## config.mk

```make
export PLATFORM = ihp-sg13g2
export DESIGN_NAME = dmem_store_buffer_flat
export DESIGN_NICKNAME = d
export VERILOG_FILES = /design/src/rtl/dmem_store_buffer_if.sv /design/src/rtl/dmem_store_buffer.sv /design/src/flat_wrapper.sv
export SDC_FILE = /design/constraint.sdc
export NUM_CORES = 1
export LEC_CHECK = 0
export ABC_AREA = 1
export BUFFER_PORTS_ARGS = -buffer_cell sg13g2_buf_2
export CAP_MARGIN = 20
export CORE_MARGIN = 20
export CORE_UTILIZATION = 57
export DETAILED_ROUTE_END_ITERATION = 8
export HOLD_SLACK_MARGIN = 0.08
export PLACE_DENSITY_LB_ADDON = 0.2
export SETUP_SLACK_MARGIN = 0.5
export SLEW_MARGIN = 20
export SYNTH_ARGS = -nofsm -noshare
export SYNTH_HDL_FRONTEND = slang
export SYNTH_SLANG_ARGS = --single-unit
```

## constraint.sdc

```tcl
create_clock -name clock -period 1.47 [get_ports clock]
set_input_delay 0.147 -clock clock [delete_from_list [all_inputs] [get_ports clock]]
set_output_delay 0.147 -clock clock [all_outputs]
set_load 0.05 [all_outputs]
```

## src/rtl/dmem_store_buffer_if.sv

```systemverilog
// dmem request/response and backing-SRAM bus of the store buffer.
// slave = the buffer itself, master = pipeline plus backing memory.
interface dmem_store_buffer_if #(
  parameter int ADDR_W = 12,
  parameter int DATA_W = 32
);
  logic [31:0]       address_dmem;
  logic [DATA_W-1:0] data;
  logic              wren;
  logic              rden;
  logic [DATA_W-1:0] q_dmem;
  logic              q_valid;
  logic              dmem_stall;
  logic              sb_empty;
  logic              mem_req;
  logic              mem_we;
  logic [ADDR_W-1:0] mem_addr;
  logic [DATA_W-1:0] mem_wdata;
  logic              mem_ready;
  logic [DATA_W-1:0] mem_rdata;

  modport slave (
    input  address_dmem, data, wren, rden,
    input  mem_ready, mem_rdata,
    output q_dmem, q_valid, dmem_stall, sb_empty,
    output mem_req, mem_we, mem_addr, mem_wdata
  );

  modport master (
    output address_dmem, data, wren, rden,
    output mem_ready, mem_rdata,
    input  q_dmem, q_valid, dmem_stall, sb_empty,
    input  mem_req, mem_we, mem_addr, mem_wdata
  );
endinterface

```

## src/rtl/dmem_store_buffer.sv

```systemverilog
// Posted-store FIFO between the dmem port and a handshaked data SRAM.
// Define STORE_FWD_EN to forward loads from buffered stores.
module dmem_store_buffer #(
  parameter int ADDR_W = 12,
  parameter int DATA_W = 32,
  parameter int DEPTH  = 4
) (
  input  logic               clock,
  input  logic               reset,
  dmem_store_buffer_if.slave bus
);

  localparam int PTR_W = $clog2(DEPTH);
  localparam int CNT_W = PTR_W + 1;

  typedef enum logic [1:0] {
    IDLE,
    DRAIN,
    READ
  } state_e;

  state_e            state_q, state_d;
  logic [CNT_W-1:0]  count_q, count_d;
  logic [PTR_W-1:0]  head_q, head_d;
  logic [PTR_W-1:0]  tail_q, tail_d;
  logic [ADDR_W-1:0] addr_q [DEPTH];
  logic [DATA_W-1:0] wdat_q [DEPTH];
  logic              sb_empty_q;
  logic [DATA_W-1:0] q_dmem_q, q_dmem_d;
  logic              q_valid_q, q_valid_d;
  logic              mem_req_q, mem_req_d;
  logic              mem_we_q, mem_we_d;
  logic [ADDR_W-1:0] mem_addr_q, mem_addr_d;
  logic [DATA_W-1:0] mem_wdata_q, mem_wdata_d;

  logic [ADDR_W-1:0] req_addr;
  logic              unused_addr;
  logic              full;
  logic              push;
  logic              pop;
  logic              load;
  logic              load_pend;
  logic              rd_go;
  logic              rd_done;

  assign req_addr    = bus.address_dmem[ADDR_W-1:0];
  assign unused_addr = ^bus.address_dmem[31:ADDR_W];

  assign full    = (count_q == CNT_W'(DEPTH));
  assign push    = bus.wren && !full;
  assign pop     = (state_q == DRAIN) && bus.mem_ready;
  assign rd_done = (state_q == READ) && bus.mem_ready;
  assign load    = bus.rden && !bus.wren;

`ifdef STORE_FWD_EN
  logic              hit;
  logic [DATA_W-1:0] fwd_data;
  logic [PTR_W-1:0]  idx;

  // Scan oldest to youngest so the last match wins.
  always_comb begin
    hit      = 1'b0;
    fwd_data = '0;
    idx      = '0;
    for (int i = 0; i < DEPTH; i++) begin
      idx = head_q + PTR_W'(i);
      if (CNT_W'(i) < count_q &&
          addr_q[idx] == req_addr) begin
        hit      = load;
        fwd_data = wdat_q[idx];
      end
    end
  end

  assign load_pend = load && !hit;
  assign rd_go     = load_pend;
`else
  // Without comparators a load must wait for a fully drained buffer.
  assign load_pend = load;
  assign rd_go     = load && (count_q == '0);
`endif

  assign bus.dmem_stall = (bus.wren && full) ||
                          (load_pend && !rd_done);

  always_comb begin
    state_d     = state_q;
    mem_req_d   = mem_req_q;
    mem_we_d    = mem_we_q;
    mem_addr_d  = mem_addr_q;
    mem_wdata_d = mem_wdata_q;
    unique case (state_q)
      IDLE: begin
        if (rd_go) begin
          state_d    = READ;
          mem_req_d  = 1'b1;
          mem_we_d   = 1'b0;
          mem_addr_d = req_addr;
        end else if (count_q != '0) begin
          state_d     = DRAIN;
          mem_req_d   = 1'b1;
          mem_we_d    = 1'b1;
          mem_addr_d  = addr_q[head_q];
          mem_wdata_d = wdat_q[head_q];
        end
      end
      DRAIN, READ: begin
        if (bus.mem_ready) begin
          state_d   = IDLE;
          mem_req_d = 1'b0;
          mem_we_d  = 1'b0;
        end
      end
      default: begin
        state_d   = IDLE;
        mem_req_d = 1'b0;
        mem_we_d  = 1'b0;
      end
    endcase
  end

  always_comb begin
    q_dmem_d  = q_dmem_q;
    q_valid_d = 1'b0;
    if (rd_done) begin
      q_dmem_d  = bus.mem_rdata;
      q_valid_d = 1'b1;
    end
`ifdef STORE_FWD_EN
    if (hit) begin
      q_dmem_d  = fwd_data;
      q_valid_d = 1'b1;
    end
`endif
  end

  always_comb begin
    count_d = count_q + CNT_W'(push) - CNT_W'(pop);
    head_d  = pop  ? head_q + PTR_W'(1) : head_q;
    tail_d  = push ? tail_q + PTR_W'(1) : tail_q;
  end

  always_ff @(posedge clock or negedge reset) begin
    if (!reset) begin
      state_q     <= IDLE;
      count_q     <= '0;
      head_q      <= '0;
      tail_q      <= '0;
      sb_empty_q  <= 1'b1;
      q_dmem_q    <= '0;
      q_valid_q   <= 1'b0;
      mem_req_q   <= 1'b0;
      mem_we_q    <= 1'b0;
      mem_addr_q  <= '0;
      mem_wdata_q <= '0;
      for (int i = 0; i < DEPTH; i++) begin
        addr_q[i] <= '0;
        wdat_q[i] <= '0;
      end
    end else begin
      state_q     <= state_d;
      count_q     <= count_d;
      head_q      <= head_d;
      tail_q      <= tail_d;
      sb_empty_q  <= (count_d == '0);
      q_dmem_q    <= q_dmem_d;
      q_valid_q   <= q_valid_d;
      mem_req_q   <= mem_req_d;
      mem_we_q    <= mem_we_d;
      mem_addr_q  <= mem_addr_d;
      mem_wdata_q <= mem_wdata_d;
      if (push) begin
        addr_q[tail_q] <= req_addr;
        wdat_q[tail_q] <= bus.data;
      end
    end
  end

  assign bus.q_dmem    = q_dmem_q;
  assign bus.q_valid   = q_valid_q;
  assign bus.sb_empty  = sb_empty_q;
  assign bus.mem_req   = mem_req_q;
  assign bus.mem_we    = mem_we_q;
  assign bus.mem_addr  = mem_addr_q;
  assign bus.mem_wdata = mem_wdata_q;

endmodule

```

## src/flat_wrapper.sv

```systemverilog
// flat-port wrapper written by rule: the top's interface ports become plain ports
module dmem_store_buffer_flat 
#(
  parameter int ADDR_W = 12,
  parameter int DATA_W = 32,
  parameter int DEPTH  = 4
)
  (clock, reset, bus_address_dmem, bus_data, bus_wren, bus_rden, bus_mem_ready, bus_mem_rdata, bus_q_dmem, bus_q_valid, bus_dmem_stall, bus_sb_empty, bus_mem_req, bus_mem_we, bus_mem_addr, bus_mem_wdata);
  dmem_store_buffer_if #(.ADDR_W(ADDR_W), .DATA_W(DATA_W)) bus_i ();
  input  logic clock;
  input  logic reset;
  input wire logic [$bits(bus_i.address_dmem)-1:0] bus_address_dmem;
  input wire logic [$bits(bus_i.data)-1:0] bus_data;
  input wire logic [$bits(bus_i.wren)-1:0] bus_wren;
  input wire logic [$bits(bus_i.rden)-1:0] bus_rden;
  input wire logic [$bits(bus_i.mem_ready)-1:0] bus_mem_ready;
  input wire logic [$bits(bus_i.mem_rdata)-1:0] bus_mem_rdata;
  output wire logic [$bits(bus_i.q_dmem)-1:0] bus_q_dmem;
  output wire logic [$bits(bus_i.q_valid)-1:0] bus_q_valid;
  output wire logic [$bits(bus_i.dmem_stall)-1:0] bus_dmem_stall;
  output wire logic [$bits(bus_i.sb_empty)-1:0] bus_sb_empty;
  output wire logic [$bits(bus_i.mem_req)-1:0] bus_mem_req;
  output wire logic [$bits(bus_i.mem_we)-1:0] bus_mem_we;
  output wire logic [$bits(bus_i.mem_addr)-1:0] bus_mem_addr;
  output wire logic [$bits(bus_i.mem_wdata)-1:0] bus_mem_wdata;
  assign bus_i.address_dmem = bus_address_dmem;
  assign bus_i.data = bus_data;
  assign bus_i.wren = bus_wren;
  assign bus_i.rden = bus_rden;
  assign bus_i.mem_ready = bus_mem_ready;
  assign bus_i.mem_rdata = bus_mem_rdata;
  assign bus_q_dmem = bus_i.q_dmem;
  assign bus_q_valid = bus_i.q_valid;
  assign bus_dmem_stall = bus_i.dmem_stall;
  assign bus_sb_empty = bus_i.sb_empty;
  assign bus_mem_req = bus_i.mem_req;
  assign bus_mem_we = bus_i.mem_we;
  assign bus_mem_addr = bus_i.mem_addr;
  assign bus_mem_wdata = bus_i.mem_wdata;
  dmem_store_buffer #(.ADDR_W(ADDR_W), .DATA_W(DATA_W), .DEPTH(DEPTH)) u_core (.clock(clock), .reset(reset), .bus(bus_i));
endmodule
```

---- After elaboration in Yosys (flattened, before gate mapping) ----
Index checks and enable logic that the tools add are counted.
word-level totals
  memories kept ........................... 0
  latch bits .............................. 0
  RAM bits ................................ 0
  word-level logic and storage cells ...... 80
  register bits after elaboration ......... 265
  bits in read-only memories .............. 0
  input bits .............................. 101
operators by class
  multipliers ............................. 0
  equal/unequal tests ..................... 5
  shift operators ......................... 0
  divide/modulo/power cells ............... 0
  magnitude comparators ................... 3
  reduce and logical (&&, ||, !) cells .... 21
  multiplexer cells ....................... 25
  add/sub/neg operators ................... 4
  bitwise operators ....................... 3
operators by type and width
  kind                                                                     number
  128-bit bitwise mux                                                      1
  32-bit two-way mux                                                       3
  32-bit binary-select mux with 2-bit select                               1
  32-bit demux with 2-bit select                                           1
  12-bit two-way mux                                                       5
  48-bit bitwise mux                                                       1
  12-bit binary-select mux with 2-bit select                               1
  12-bit demux with 2-bit select                                           1
  1-bit logical AND                                                        8
  3-bit >= comparator, second input constant                               2
  3-bit zero test                                                          2
  2-bit two-way mux                                                        3
  2-bit inverter with 3-bit output                                         2
  1-bit two-way mux                                                        5
  2-bit by 1-bit adder with 2-bit output, second input constant            2
  1-bit case mux with 2 select lines                                       2
  2-bit case mux with 2 select lines                                       1
  2-bit AND reduction                                                      2
  3-bit by 1-bit adder with 3-bit output                                   1
  3-bit == test, second input constant                                     1
  1-bit zero test                                                          3
  3-bit by 1-bit < comparator with 1-bit output, second input constant     1
  3-bit by 1-bit inequality test with 1-bit output, second input constant  1
  3-bit AND reduction                                                      1
  other kinds (10)                                                         10

---- Depth between registers and ports, before layout ----
Gate-level depths: netlist of run 1.
  depth in word-level cells ............... 6
  gate-level depth with buffers ........... 11
  depth with buffers taken out ............ 10

---- Worst setup path after synthesis of run 1 ----
OpenSTA, ideal clock, no wires.
  kind .................................... register to output
  start ................................... reg u_core.state_q[0]
  end ..................................... out bus_dmem_stall
  data arrival time ....................... 1.061 ns
  slack ................................... 0.262 ns
  stages on the path, launching flop included .. 6
  cells stage by stage .................... dfrbpq_1 nor2_1 nand2_1 buf_1 inv_1 o21ai_1
between the ends
  cells in the longest elaborated chain, start to end .. 5
ends and longest elaborated chain
  what                    RTL line                  text
  start, declared         dmem_store_buffer.sv:22   state_e state_q, state_d;
  start signal, assigned  dmem_store_buffer.sv:161  state_q <= state_d;
  2-bit == test           dmem_store_buffer.sv:52   assign rd_done = (state_q == READ) && bus.mem_ready;
  1-bit logical AND       dmem_store_buffer.sv:52
  1-bit zero test         dmem_store_buffer.sv:84   (load_pend && !rd_done);
  1-bit logical AND       dmem_store_buffer.sv:84
  1-bit logical OR        dmem_store_buffer.sv:83   assign bus.dmem_stall = (bus.wren && full) ||
  end, declared           flat_wrapper.sv:20        output wire logic [$bits(bus_i.dmem_stall)-1:0] bus_dmem_stall;
No other way between the ends.

---- Worst setup path after layout of run 1 ----
  start ................................... reg u_core.count_q[2]
  end ..................................... reg u_core.wdat_q[31] (netlist bit)
between the ends
  cells in the longest elaborated chain, start to end .. 3
ends and longest elaborated chain
  what                           RTL line                  text
  start, declared                dmem_store_buffer.sv:23   logic [CNT_W-1:0] count_q, count_d;
  start signal, assigned         dmem_store_buffer.sv:162  count_q <= count_d;
  3-bit == test                  dmem_store_buffer.sv:49   assign full = (count_q == CNT_W'(DEPTH));
  1-bit zero test                dmem_store_buffer.sv:50   assign push = bus.wren && !full;
  1-bit logical AND              dmem_store_buffer.sv:50
  end signal, assigned by index  dmem_store_buffer.sv:174  wdat_q[tail_q] <= bus.data;
  end, declared                  dmem_store_buffer.sv:27   logic [DATA_W-1:0] wdat_q [DEPTH];
No other way between the ends.
A chain may end at the register's enable or synchronous reset.

==> reports/results.ini, run 1 <==
[run_status]
outcome=completed

[global_route]
grt_max_degree=9
antenna_found_initial=0
grt_pass1_wl_microns=73940
grt_overflow=0
grt_pass1_vias=10110
grt_use_total_pct=11.54

[pwr]
clkPwrFrac_pct=18.8
intPower_mw=24.89
power_frac_seq_pct=43.7
peakVddDrop_v=0.02895
p_switching_mw=10.34
power_density_mw_per_mm2=1131
pwr-share-comb_pct=37.5
switching_share_pct=29.36
leakage_nw=717.2

[synthesis]
synth.distinct_cells=24
synth_area_leader_cell=dfrbpq_1
syn_inst=1195
synth_nets=1296
synth-seq-cells=264
synth.area.top_cells=dfrbpq_1, o21ai_1, nand2_1
synth_area_per_cell_sq_um=17.86
ys_seq_area_share_pct=60.61
syn_area_sq_mm=0.02134
synth_top_area_share_pct=60.61
yosys_warnings=1

[sta]
drv_fanout=0
fin_worst_skew_ns=0.01166
setup_viol=0
setup_tns_ns=0
maxSlewHeadroom_pct=88.86
worst_slack_ns=0.1060
period_minus_slack_ns=1.364
drv_slew=0
rsz0062_at_grt=true
hold_viol=0
min_period_over_period_pct=92.79
whs_ns=0.08941
max_freq_mhz=733.1
max_slew.worst_pin.slew_ns=0.2794

[final_layout]
drive_gt1_share_pct=33.66
layout.nets=1751
final_cell_area_sq_mm=0.03116
diodes=0
finish.utilization_pct=85.45
area_delta_synth_final_pct=46.04

[cts]
cts-root-buf=buf_8
worstSkewPairLatency_ns=0.31
h-tree-depth=3
numCtsBuffers=42
clock_sinks=264
cts_tree=built
cts.path.max_buffers=3
clk_pin_slew_worst_paths_ns=0.03

[critical_path]
slowest_delay_ns=0.19
worst-path-max-fanout=4
cp_data_arrival_time_ns=1.50
critical_path_class=reg2reg
cp_slowest_cell=dfrbpq_2
path_cells=inv_2 -> nor3_2 -> buf_2 -> nor3_2 -> buf_2 -> buf_2 -> nand2_2 -> buf_8 -> buf_16 -> buf_16 -> o21ai_1
start_kind=register
cp-startpoint=u_core.count_q[2]$_DFF_PN0_
cpMostUsedCell=buf_2
critPathCaptureType=register
critPathRequiredTime_ns=1.60
r2r_start=u_core.count_q[2]$_DFF_PN0_

[floorplan]
die_h_microns=233.5
die_width_microns=233.5
tap_cells=0
core_sq_mm=0.03647
start_util_pct=58.51
ios=182
die_area_sq_mm=0.05452
core.rowCount=50

[placement]
place.gp.congestion=0.5980
hpwl_microns=30230
place_area_sq_mm=0.02362
port_buffers=161
pre_cts_slack_ns=0.1709

[drt]
num_vias=11060
drc_errors=0
ant_nets=0
post_drt_via_cell_ratio=6.682
drt_first_pass_iters=4
detail_route.iter0.violations=827
wirelength_microns=57190
wire_per_inst_microns=34.55

[hold_path]
min-delay-start=bus_data[17]
min_path_type=in2reg

[flow_run]
drv_cap=0

## worst max-delay path, delay by kind of cell, from the launching register on
kind,cells,cell delay [ns]
compound gates,1,0.18
buf+inv,7,0.59
flops,1,0.19
simple gates,3,0.24
## flip-flops by register name, summed over array words and instances (netlist names)
name                  count
u_core.state_q            2
u_core.bus.q_dmem        32
u_core.head_q             2
u_core.tail_q             2
u_core.bus.mem_req        1
u_core.bus.sb_empty       1
u_core.bus.mem_addr      12
u_core.bus.q_valid        1
u_core.bus.mem_wdata     32
u_core.count_q            3
u_core.wdat_q           128
u_core.addr_q            48
## through the flow
stage               instances  total power [mW]
CTS                      1639             32.65
global route             1655             36.47
detailed placement       1479             23.37
finish                   1655             35.23
floorplan                1195             20.99
global placement         1478             23.11
## cell families after synthesis
logic type      after synthesis  synth area share [%]
compound gates              346                 14.74
xor+xnor                      7                0.4761
buf+inv                     198                 7.185
flops                       264                 60.61
mux                          64                 5.442
simple gates                316                 11.55
## area by class of cell
class | count | area, sq um
timing repair buffer | 493 | 8152
fill | 1002 | 5305
clock buffer | 49 | 2027
inverter | 116 | 667.7
multi-input combinational | 733 | 7374
sequential | 264 | 12940
## path summary, 6_finish.rpt
kind,endpoint,slack (ns),depth (start not counted)
min reg2reg,u_core.wdat_q[83]$_DFFE_PN0P_,0.29,2
max in group asynchronous,u_core.bus.mem_wdata[7]$_DFFE_PN0P_,0.51,5
min,u_core.wdat_q[49]$_DFFE_PN0P_,0.09,3
max,u_core.wdat_q[31]$_DFFE_PN0P_,0.11,11
max reg2reg,u_core.wdat_q[31]$_DFFE_PN0P_,0.11,11
min in group asynchronous,u_core.wdat_q[92]$_DFFE_PN0P_,0.25,3
## Yosys cell counts
cell type / instances
o21ai_1: 300
dfrbpq_1: 264
nand2_1: 200
inv_1: 113
mux2_1: 64
buf_2: 49
a21oi_1: 44
nand3_1: 42
nor2_1: 41
nand2b_1: 24
buf_1: 17
buf_4: 9
buf_8: 6
xnor2_1: 6
nor2_2: 3
nor3_2: 3
a21o_1: 2
inv_2: 2
buf_16: 1
inv_8: 1
nand2_2: 1
nand2b_2: 1
nor2b_1: 1
xor2_1: 1
## placed cells by master (no fill, tap or decap), types with 2 or more instances in the layout
cell | netlist | routed
a21o_1 | 2 | 2
a21oi_1 | 44 | 42
a21oi_2 | 0 | 2
buf_1 | 17 | 103
buf_16 | 1 | 115
buf_2 | 49 | 204
buf_4 | 9 | 17
buf_8 | 6 | 60
dfrbpq_1 | 264 | 258
dfrbpq_2 | 0 | 6
dlygate4sd3_1 | 0 | 43
inv_1 | 113 | 106
inv_2 | 2 | 7
inv_4 | 0 | 2
mux2_1 | 64 | 64
nand2_1 | 200 | 72
nand2_2 | 1 | 129
nand2b_1 | 24 | 24
nand3_1 | 42 | 42
nor2_1 | 41 | 35
nor2_2 | 3 | 9
nor3_2 | 3 | 3
o21ai_1 | 300 | 300
xnor2_1 | 6 | 6
## layer usage
metal	routed length [microns]	track usage [%]
Metal5	0	0
Metal4	4670	0.4806
Metal3	22270	16.43
Metal2	30250	30.93
## power groups by stage
stage	Clock, mW	Sequential (mW)	Combinational, mW
5_1_grt	6.87	15.6	14.0
3_3_place_gp	0	15.0	8.06
4_1_cts	6.51	15.1	11.1
3_5_place_dp	0	15.1	8.27
6_report	6.64	15.4	13.2
2_1_floorplan	0	16.1	4.93
## what timing repair did
item,in CTS,in global routing
endpoints found under the hold margin,57,1
pin swaps,15,19
resized for setup,322,196
setup buffers,69,15
hold buffers,42,1
endpoints found under the setup margin,255,260
Note: power is estimated with default switching activity, not from simulation.
==> run 2: changes to the inputs <==
==> constraint.sdc (replaced) <==
create_clock -name clock -period 1.3 [get_ports clock]
set_input_delay 0 -clock clock [delete_from_list [all_inputs] [get_ports clock]]
set_output_delay 0 -clock clock [all_outputs]
set_load 0.05 [all_outputs]
==> reports/results.ini, run 2 (synthesis gave the netlist of run 1 again) <==
[sta]
min_period_over_period_pct=98.10  ; +5.3 points
drv_slew=0  ; unchanged
max_freq_mhz=784.1  ; +7.0%
maxSlewHeadroom_pct=89.65  ; +0.79 points
setup_viol=0  ; unchanged
worst_slack_ns=0.02467  ; -0.08128 ns
rsz0062_at_grt=true
max_slew.worst_pin.slew_ns=0.2596  ; -0.01988 ns
drv_fanout=0  ; unchanged
period_minus_slack_ns=1.275  ; -0.08872 ns
whs_ns=-0.08524  ; -0.1746 ns
hold_viol=1  ; +1
fin_worst_skew_ns=0.01039  ; -0.001270 ns

[final_layout]
largest_register_ffs=128  ; unchanged
drive_gt1_share_pct=33.79  ; +0.13 points
final_common_cell=o21ai_1
regMostFlops=u_core.wdat_q
most-common-layout-cells=o21ai_1, dfrbpq_1, buf_2, nand2_2, buf_16
fin_cells=1678  ; +1.4%
layout.nets=1774  ; +1.3%
reg.largest.list=u_core.wdat_q x128, u_core.addr_q x48
diodes=0  ; unchanged
area_delta_synth_final_pct=48.73
finish.utilization_pct=87.02  ; +1.6 points

[placement]
placed_cells=1468  ; -0.74%
hpwl_microns=29650  ; -1.9%
pre_cts_slack_ns=0.01371  ; -0.1572 ns
port_buffers=161  ; unchanged
place.gp.congestion=0.5481  ; -8.3%

[drt]
num_vias=11120  ; +0.53%
post_drt_via_cell_ratio=6.626  ; -0.84%
wire_per_inst_microns=34.00  ; -1.6%
drc_errors=0  ; unchanged
metal2_length_microns=30790  ; +1.8%
wl_metal3_microns=21870  ; -1.8%
dr_wl_metal4_microns=4333  ; -7.2%
detail_route.iter0.violations=944  ; +14%
ant_nets=0  ; unchanged
drt_first_pass_iters=5  ; +1
wirelength_microns=57050  ; -0.25%

[cts]
worstSkewPairLatency_ns=0.31  ; about the same
cts_tree=built
cts.path.max_buffers=3  ; unchanged
h-tree-depth=3  ; unchanged
clock_sinks=264  ; unchanged
clk_pin_slew_worst_paths_ns=0.03  ; about the same
ctsHoldBuffers=78  ; +86%
cts-root-buf=buf_8
numCtsBuffers=42  ; unchanged

[critical_path]
critical_path_class=reg2reg
cpLargestDelayFamily=simple AND/OR/NAND/NOR gates
regToRegEndpoint=u_core.wdat_q[11]$_DFFE_PN0P_
crit_buf_inv=3  ; -4
r2r_start=u_core.count_q[0]$_DFF_PN0_
rr_worst_depth=7  ; -4
cp_num_cells=7  ; -4
cp_slowest_cell=dfrbpq_2
start_kind=register
cp_data_arrival_time_ns=1.43  ; -0.07 ns
path_cells=nor3_2 -> buf_1 -> nor3_2 -> nand2_2 -> buf_8 -> buf_8 -> o21ai_1
critPathRequiredTime_ns=1.45  ; -0.15 ns
worst-path-max-fanout=7  ; +3
slowest_delay_ns=0.22  ; +0.03 ns
critPathCaptureType=register
rrSetupSlack_ns=0.02  ; -0.08 ns

[hold_path]
min_path_type=in2reg
hold_depth=3  ; unchanged
min-delay-start=bus_mem_ready
min_to=u_core.bus.q_valid$_DFF_PN0_

[floorplan]
die_width_microns=233.5  ; unchanged
start_util_pct=58.51  ; unchanged
core_sq_mm=0.03647  ; unchanged
die_h_microns=233.5  ; unchanged
die_area_sq_mm=0.05452  ; unchanged
core.rowCount=50  ; unchanged
ios=182  ; unchanged
tap_cells=0  ; unchanged

[global_route]
grt_pass1_vias=10440  ; +3.2%
grt_max_degree=9  ; unchanged
antenna_found_initial=0  ; unchanged
grt_pass1_wl_microns=75600  ; +2.2%
grt_overflow=0  ; unchanged
grt_use_total_pct=11.73  ; +0.19 points

[pwr]
p_total_mw=40.38  ; +15%
leakage_nw=700.6  ; -2.3%
peakVddDrop_v=0.08871  ; +210%
power_density_mw_per_mm2=1272  ; +13%

[run_status]
failed_checks=negative hold slack
outcome=finished, violations left

[flow_run]
drv_cap=0  ; unchanged

## run 2: worst max-delay path by stage
| stage | from | endpoint | slack, ns |
|---|---|---|---|
| floorplan | u_core.state_q[0]$_DFFE_PN0P_ | u_core.bus.mem_req$_DFFE_PN0P_ | 0.27 |
| global placement | u_core.count_q[2]$_DFF_PN0_ | u_core.wdat_q[116]$_DFFE_PN0P_ | 0.08 |
| detailed placement | u_core.count_q[2]$_DFF_PN0_ | u_core.wdat_q[123]$_DFFE_PN0P_ | 0.01 |
| CTS | u_core.count_q[2]$_DFF_PN0_ | bus_dmem_stall | 0.24 |
| global route | u_core.count_q[2]$_DFF_PN0_ | u_core.wdat_q[11]$_DFFE_PN0P_ | -0.05 |
| finish | u_core.count_q[0]$_DFF_PN0_ | u_core.wdat_q[11]$_DFFE_PN0P_ | 0.02 |
## run 2: worst reg2reg max path: stages (launching register included)
cell and delay [ns]:
dfrbpq_2 0.22, nor3_2 0.08, buf_1 0.09, nor3_2 0.15, nand2_2 0.18, buf_8 0.14, buf_8 0.09, o21ai_1 0.16
## run 2: per-stage QoR
step / setup TNS [ns] / instance area [sq um]
after detailed placement: 0 / 23880
final: 0 / 31740
after global placement: 0 / 23880
after CTS: 0 / 29900
after floorplan: 0 / 22650
after global routing: -0.1253 / 31740
## run 2: timing repair
action	CTS	global route
resized for setup	290	164
endpoints found under the setup margin	261	311
endpoints found under the hold margin	225	3
setup buffers	53	30
pin swaps	32	38
## run 2: layout make-up
class                      count  area (sq um)
clock buffer                  49          2027
timing repair buffer         516          8651
fill                         938          4732
sequential                   264         12940
multi-input combinational    733          7444
inverter                     116         671.3
## run 2: where the power goes
| part | internal (mW) | switching, mW |
|---|---|---|
| sequential | 15.9 | 1.55 |
| combinational | 7.66 | 7.75 |
| clock | 4.96 | 2.55 |
## run 2: layer usage
layer / GRT usage [%] / part of all wire (%)
Metal2: 31.17 / 54
Metal3: 16.89 / 38
Metal4: 0.4966 / 7.6
Metal5: 0 / 0.088
==> run 3: changes to the inputs <==
--- a/config.mk
+++ b/config.mk
@@ -13,6 +13,7 @@
 export DETAILED_ROUTE_END_ITERATION = 8
 export HOLD_SLACK_MARGIN = 0.08
 export PLACE_DENSITY_LB_ADDON = 0.2
+export REMOVE_ABC_BUFFERS = 1
 export SETUP_SLACK_MARGIN = 0.5
 export SLEW_MARGIN = 20
 export SYNTH_ARGS = -nofsm -noshare
==> reports/results.ini, run 3 (synthesis gave the netlist of run 1 again) <==
[cts]
cts_tree=built
ctsHoldBuffers=79  ; +1.3%
clock_sinks=264  ; unchanged
h-tree-depth=3  ; unchanged
cts.path.max_buffers=3  ; unchanged
clk_pin_slew_worst_paths_ns=0.03  ; about the same
worstSkewPairLatency_ns=0.31  ; about the same
numCtsBuffers=42  ; unchanged
cts-root-buf=buf_8

[pwr]
power_density_mw_per_mm2=1256  ; -1.3%
pwr-share-comb_pct=36.1  ; -2.1 points
clkPwrFrac_pct=19.3  ; +0.7 points
switching_share_pct=29.31  ; -0.046 points
peakVddDrop_v=0.01919  ; -78%
p_switching_mw=11.41  ; -3.8%
power_frac_seq_pct=44.6  ; +1.4 points
intPower_mw=27.51  ; -3.6%
leakage_nw=711.8  ; +1.6%

[placement]
place_area_sq_mm=0.02373  ; -0.65%
placed_cells=1477  ; +0.61%
place.gp.congestion=0.5207  ; -5.0%
port_buffers=161  ; unchanged
hpwl_microns=29500  ; -0.51%
pre_cts_slack_ns=0.08820  ; +0.07449 ns

[critical_path]
critPathCaptureType=register
critical_path_class=reg2reg
start_kind=register
cp_slowest_cell=dfrbpq_2
path_cells=nor3_2 -> nor3_2 -> buf_1 -> nand2_2 -> buf_8 -> buf_2 -> buf_8 -> nand2_1 -> o21ai_1
critPathRequiredTime_ns=1.45  ; about the same
worst-path-max-fanout=7  ; unchanged
slowest_delay_ns=0.19  ; -0.03 ns
cp-startpoint=u_core.count_q[0]$_DFF_PN0_
r2r_start=u_core.count_q[0]$_DFF_PN0_
cp_data_arrival_time_ns=1.36  ; -0.07 ns

[floorplan]
die_width_microns=233.5  ; unchanged
die_area_sq_mm=0.05452  ; unchanged
ios=182  ; unchanged
core_sq_mm=0.03647  ; unchanged
tap_cells=0  ; unchanged
core.rowCount=50  ; unchanged
die_h_microns=233.5  ; unchanged
start_util_pct=58.51  ; unchanged

[sta]
drv_slew=0  ; unchanged
setup_viol=0  ; unchanged
drv_fanout=0  ; unchanged
min_period_over_period_pct=92.90  ; -5.2 points
hold_viol=0  ; -1
setup_tns_ns=0  ; unchanged
max_slew.worst_pin.slew_ns=0.2409  ; -0.01869 ns
worst_slack_ns=0.09227  ; +0.06760 ns
max_freq_mhz=828.0  ; +5.6%
rsz0062_at_grt=true
fin_worst_skew_ns=0.009752  ; -0.0006377 ns
maxSlewHeadroom_pct=90.39  ; +0.75 points
period_minus_slack_ns=1.208  ; -0.06760 ns

[global_route]
grt_pass1_wl_microns=75360  ; -0.31%
grt_pass1_vias=10450  ; +0.096%
antenna_found_initial=0  ; unchanged
grt_overflow=0  ; unchanged
grt_use_total_pct=11.62  ; -0.11 points
grt_max_degree=9  ; unchanged

[run_status]
outcome=completed

[final_layout]
register_area_sq_mm=0.01294  ; unchanged
multi_input_area_sq_mm=0.007263  ; -2.4%
layout.nets=1787  ; +0.73%
reg.largest.list=u_core.wdat_q x128, u_core.addr_q x48
final_cell_area_sq_mm=0.03099  ; -2.3%
final_common_cell=o21ai_1
drive_gt1_share_pct=30.04  ; -3.7 points
fill_cells=1036  ; +10%
area_delta_synth_final_pct=45.23
regMostFlops=u_core.wdat_q
most-common-layout-cells=o21ai_1, dfrbpq_1, buf_2, buf_1, inv_1
largest_register_ffs=128  ; unchanged
diodes=0  ; unchanged
finish.utilization_pct=84.98  ; -2.0 points
fin_cells=1691  ; +0.77%

[drt]
post_drt_via_cell_ratio=6.561  ; -0.98%
ant_nets=0  ; unchanged
wirelength_microns=56130  ; -1.6%
wl_metal3_microns=20740  ; -5.2%
num_vias=11090  ; -0.22%
wire_per_inst_microns=33.20  ; -2.4%
detail_route.iter0.violations=810  ; -14%
drt_first_pass_iters=5  ; unchanged
drc_errors=0  ; unchanged
metal2_length_microns=30950  ; +0.52%
dr_wl_metal4_microns=4385  ; +1.2%

[flow_run]
drv_cap=0  ; unchanged

[hold_path]
min-delay-start=bus_wren
min_path_type=in2reg

==> run 3: cell count changes in the layout (fill, tap and decap cells not counted), sizes merged <==
cell | previous run | this run
buf | 487 | 499
dlygate4sd3 | 77 | 78
==> run 3: worst max-delay path: cells and delay by family, from the launching register on <==
kind | cells | cell delay, ns
AND/OR/NAND/NOR | 4 | 0.40
flip-flops | 1 | 0.19
buffers and inverters | 4 | 0.36
AO/OA/AOI/OAI | 1 | 0.10
==> run 3: final timing paths <==
check / to / slack (ns) / cells past startpoint
min in group asynchronous: u_core.wdat_q[106]$_DFFE_PN0P_ / 0.10 / 2
worst min register to register: u_core.wdat_q[32]$_DFFE_PN0P_ / 0.29 / 2
max in group asynchronous: u_core.bus.mem_wdata[20]$_DFFE_PN0P_ / 0.55 / 5
worst min-delay path: u_core.tail_q[1]$_DFFE_PN0P_ / 0.03 / 5
worst max-delay path: u_core.wdat_q[16]$_DFFE_PN0P_ / 0.09 / 9
worst max register to register: u_core.wdat_q[16]$_DFFE_PN0P_ / 0.09 / 9
==> run 3: stage by stage <==
step	power, mW	hold slack (ns)
after floorplan	23.38	0.09701
after global routing	40.30	0.01626
after global placement	26.25	0.1922
after detailed placement	26.58	0.1928
final	38.92	0.03276
after CTS	36.56	0.006500
==> run 3: power groups by stage <==
stage                     Sequential (mW)  Combinational (mW)  Clock [mW]
final                                17.3                14.1        7.51
after global routing                 17.6                15.0        7.75
after CTS                            17.1                12.0        7.41
after detailed placement             17.1                9.49           0
after global placement               17.0                9.23           0
after floorplan                      18.2                5.14           0
==> run 3: routing by layer <==
metal	vias up	share of wire, %	GRT usage (%)
Metal3	544	37	15.59
Metal4	12	7.8	0.4005
Metal1	5168	-	-
Metal5	-	0.096	0
Metal2	5370	55	32.41
==> run 3: timing repair <==
item / in CTS / in global routing
endpoints found under the hold margin: 227 / 1
resized for setup: 292 / 120
pin swaps: 9 / 23
setup buffers: 57 / 29
endpoints found under the setup margin: 263 / 349
==> run 3: cell type report <==
| type | instances | share of cell area (%) |
|---|---|---|
| Inverter | 116 | 2.154 |
| Sequential cell | 264 | 41.77 |
| Clock buffer | 49 | 6.539 |
| Timing Repair Buffer | 529 | 26.11 |
| Multi-Input combinational cell | 733 | 23.44 |
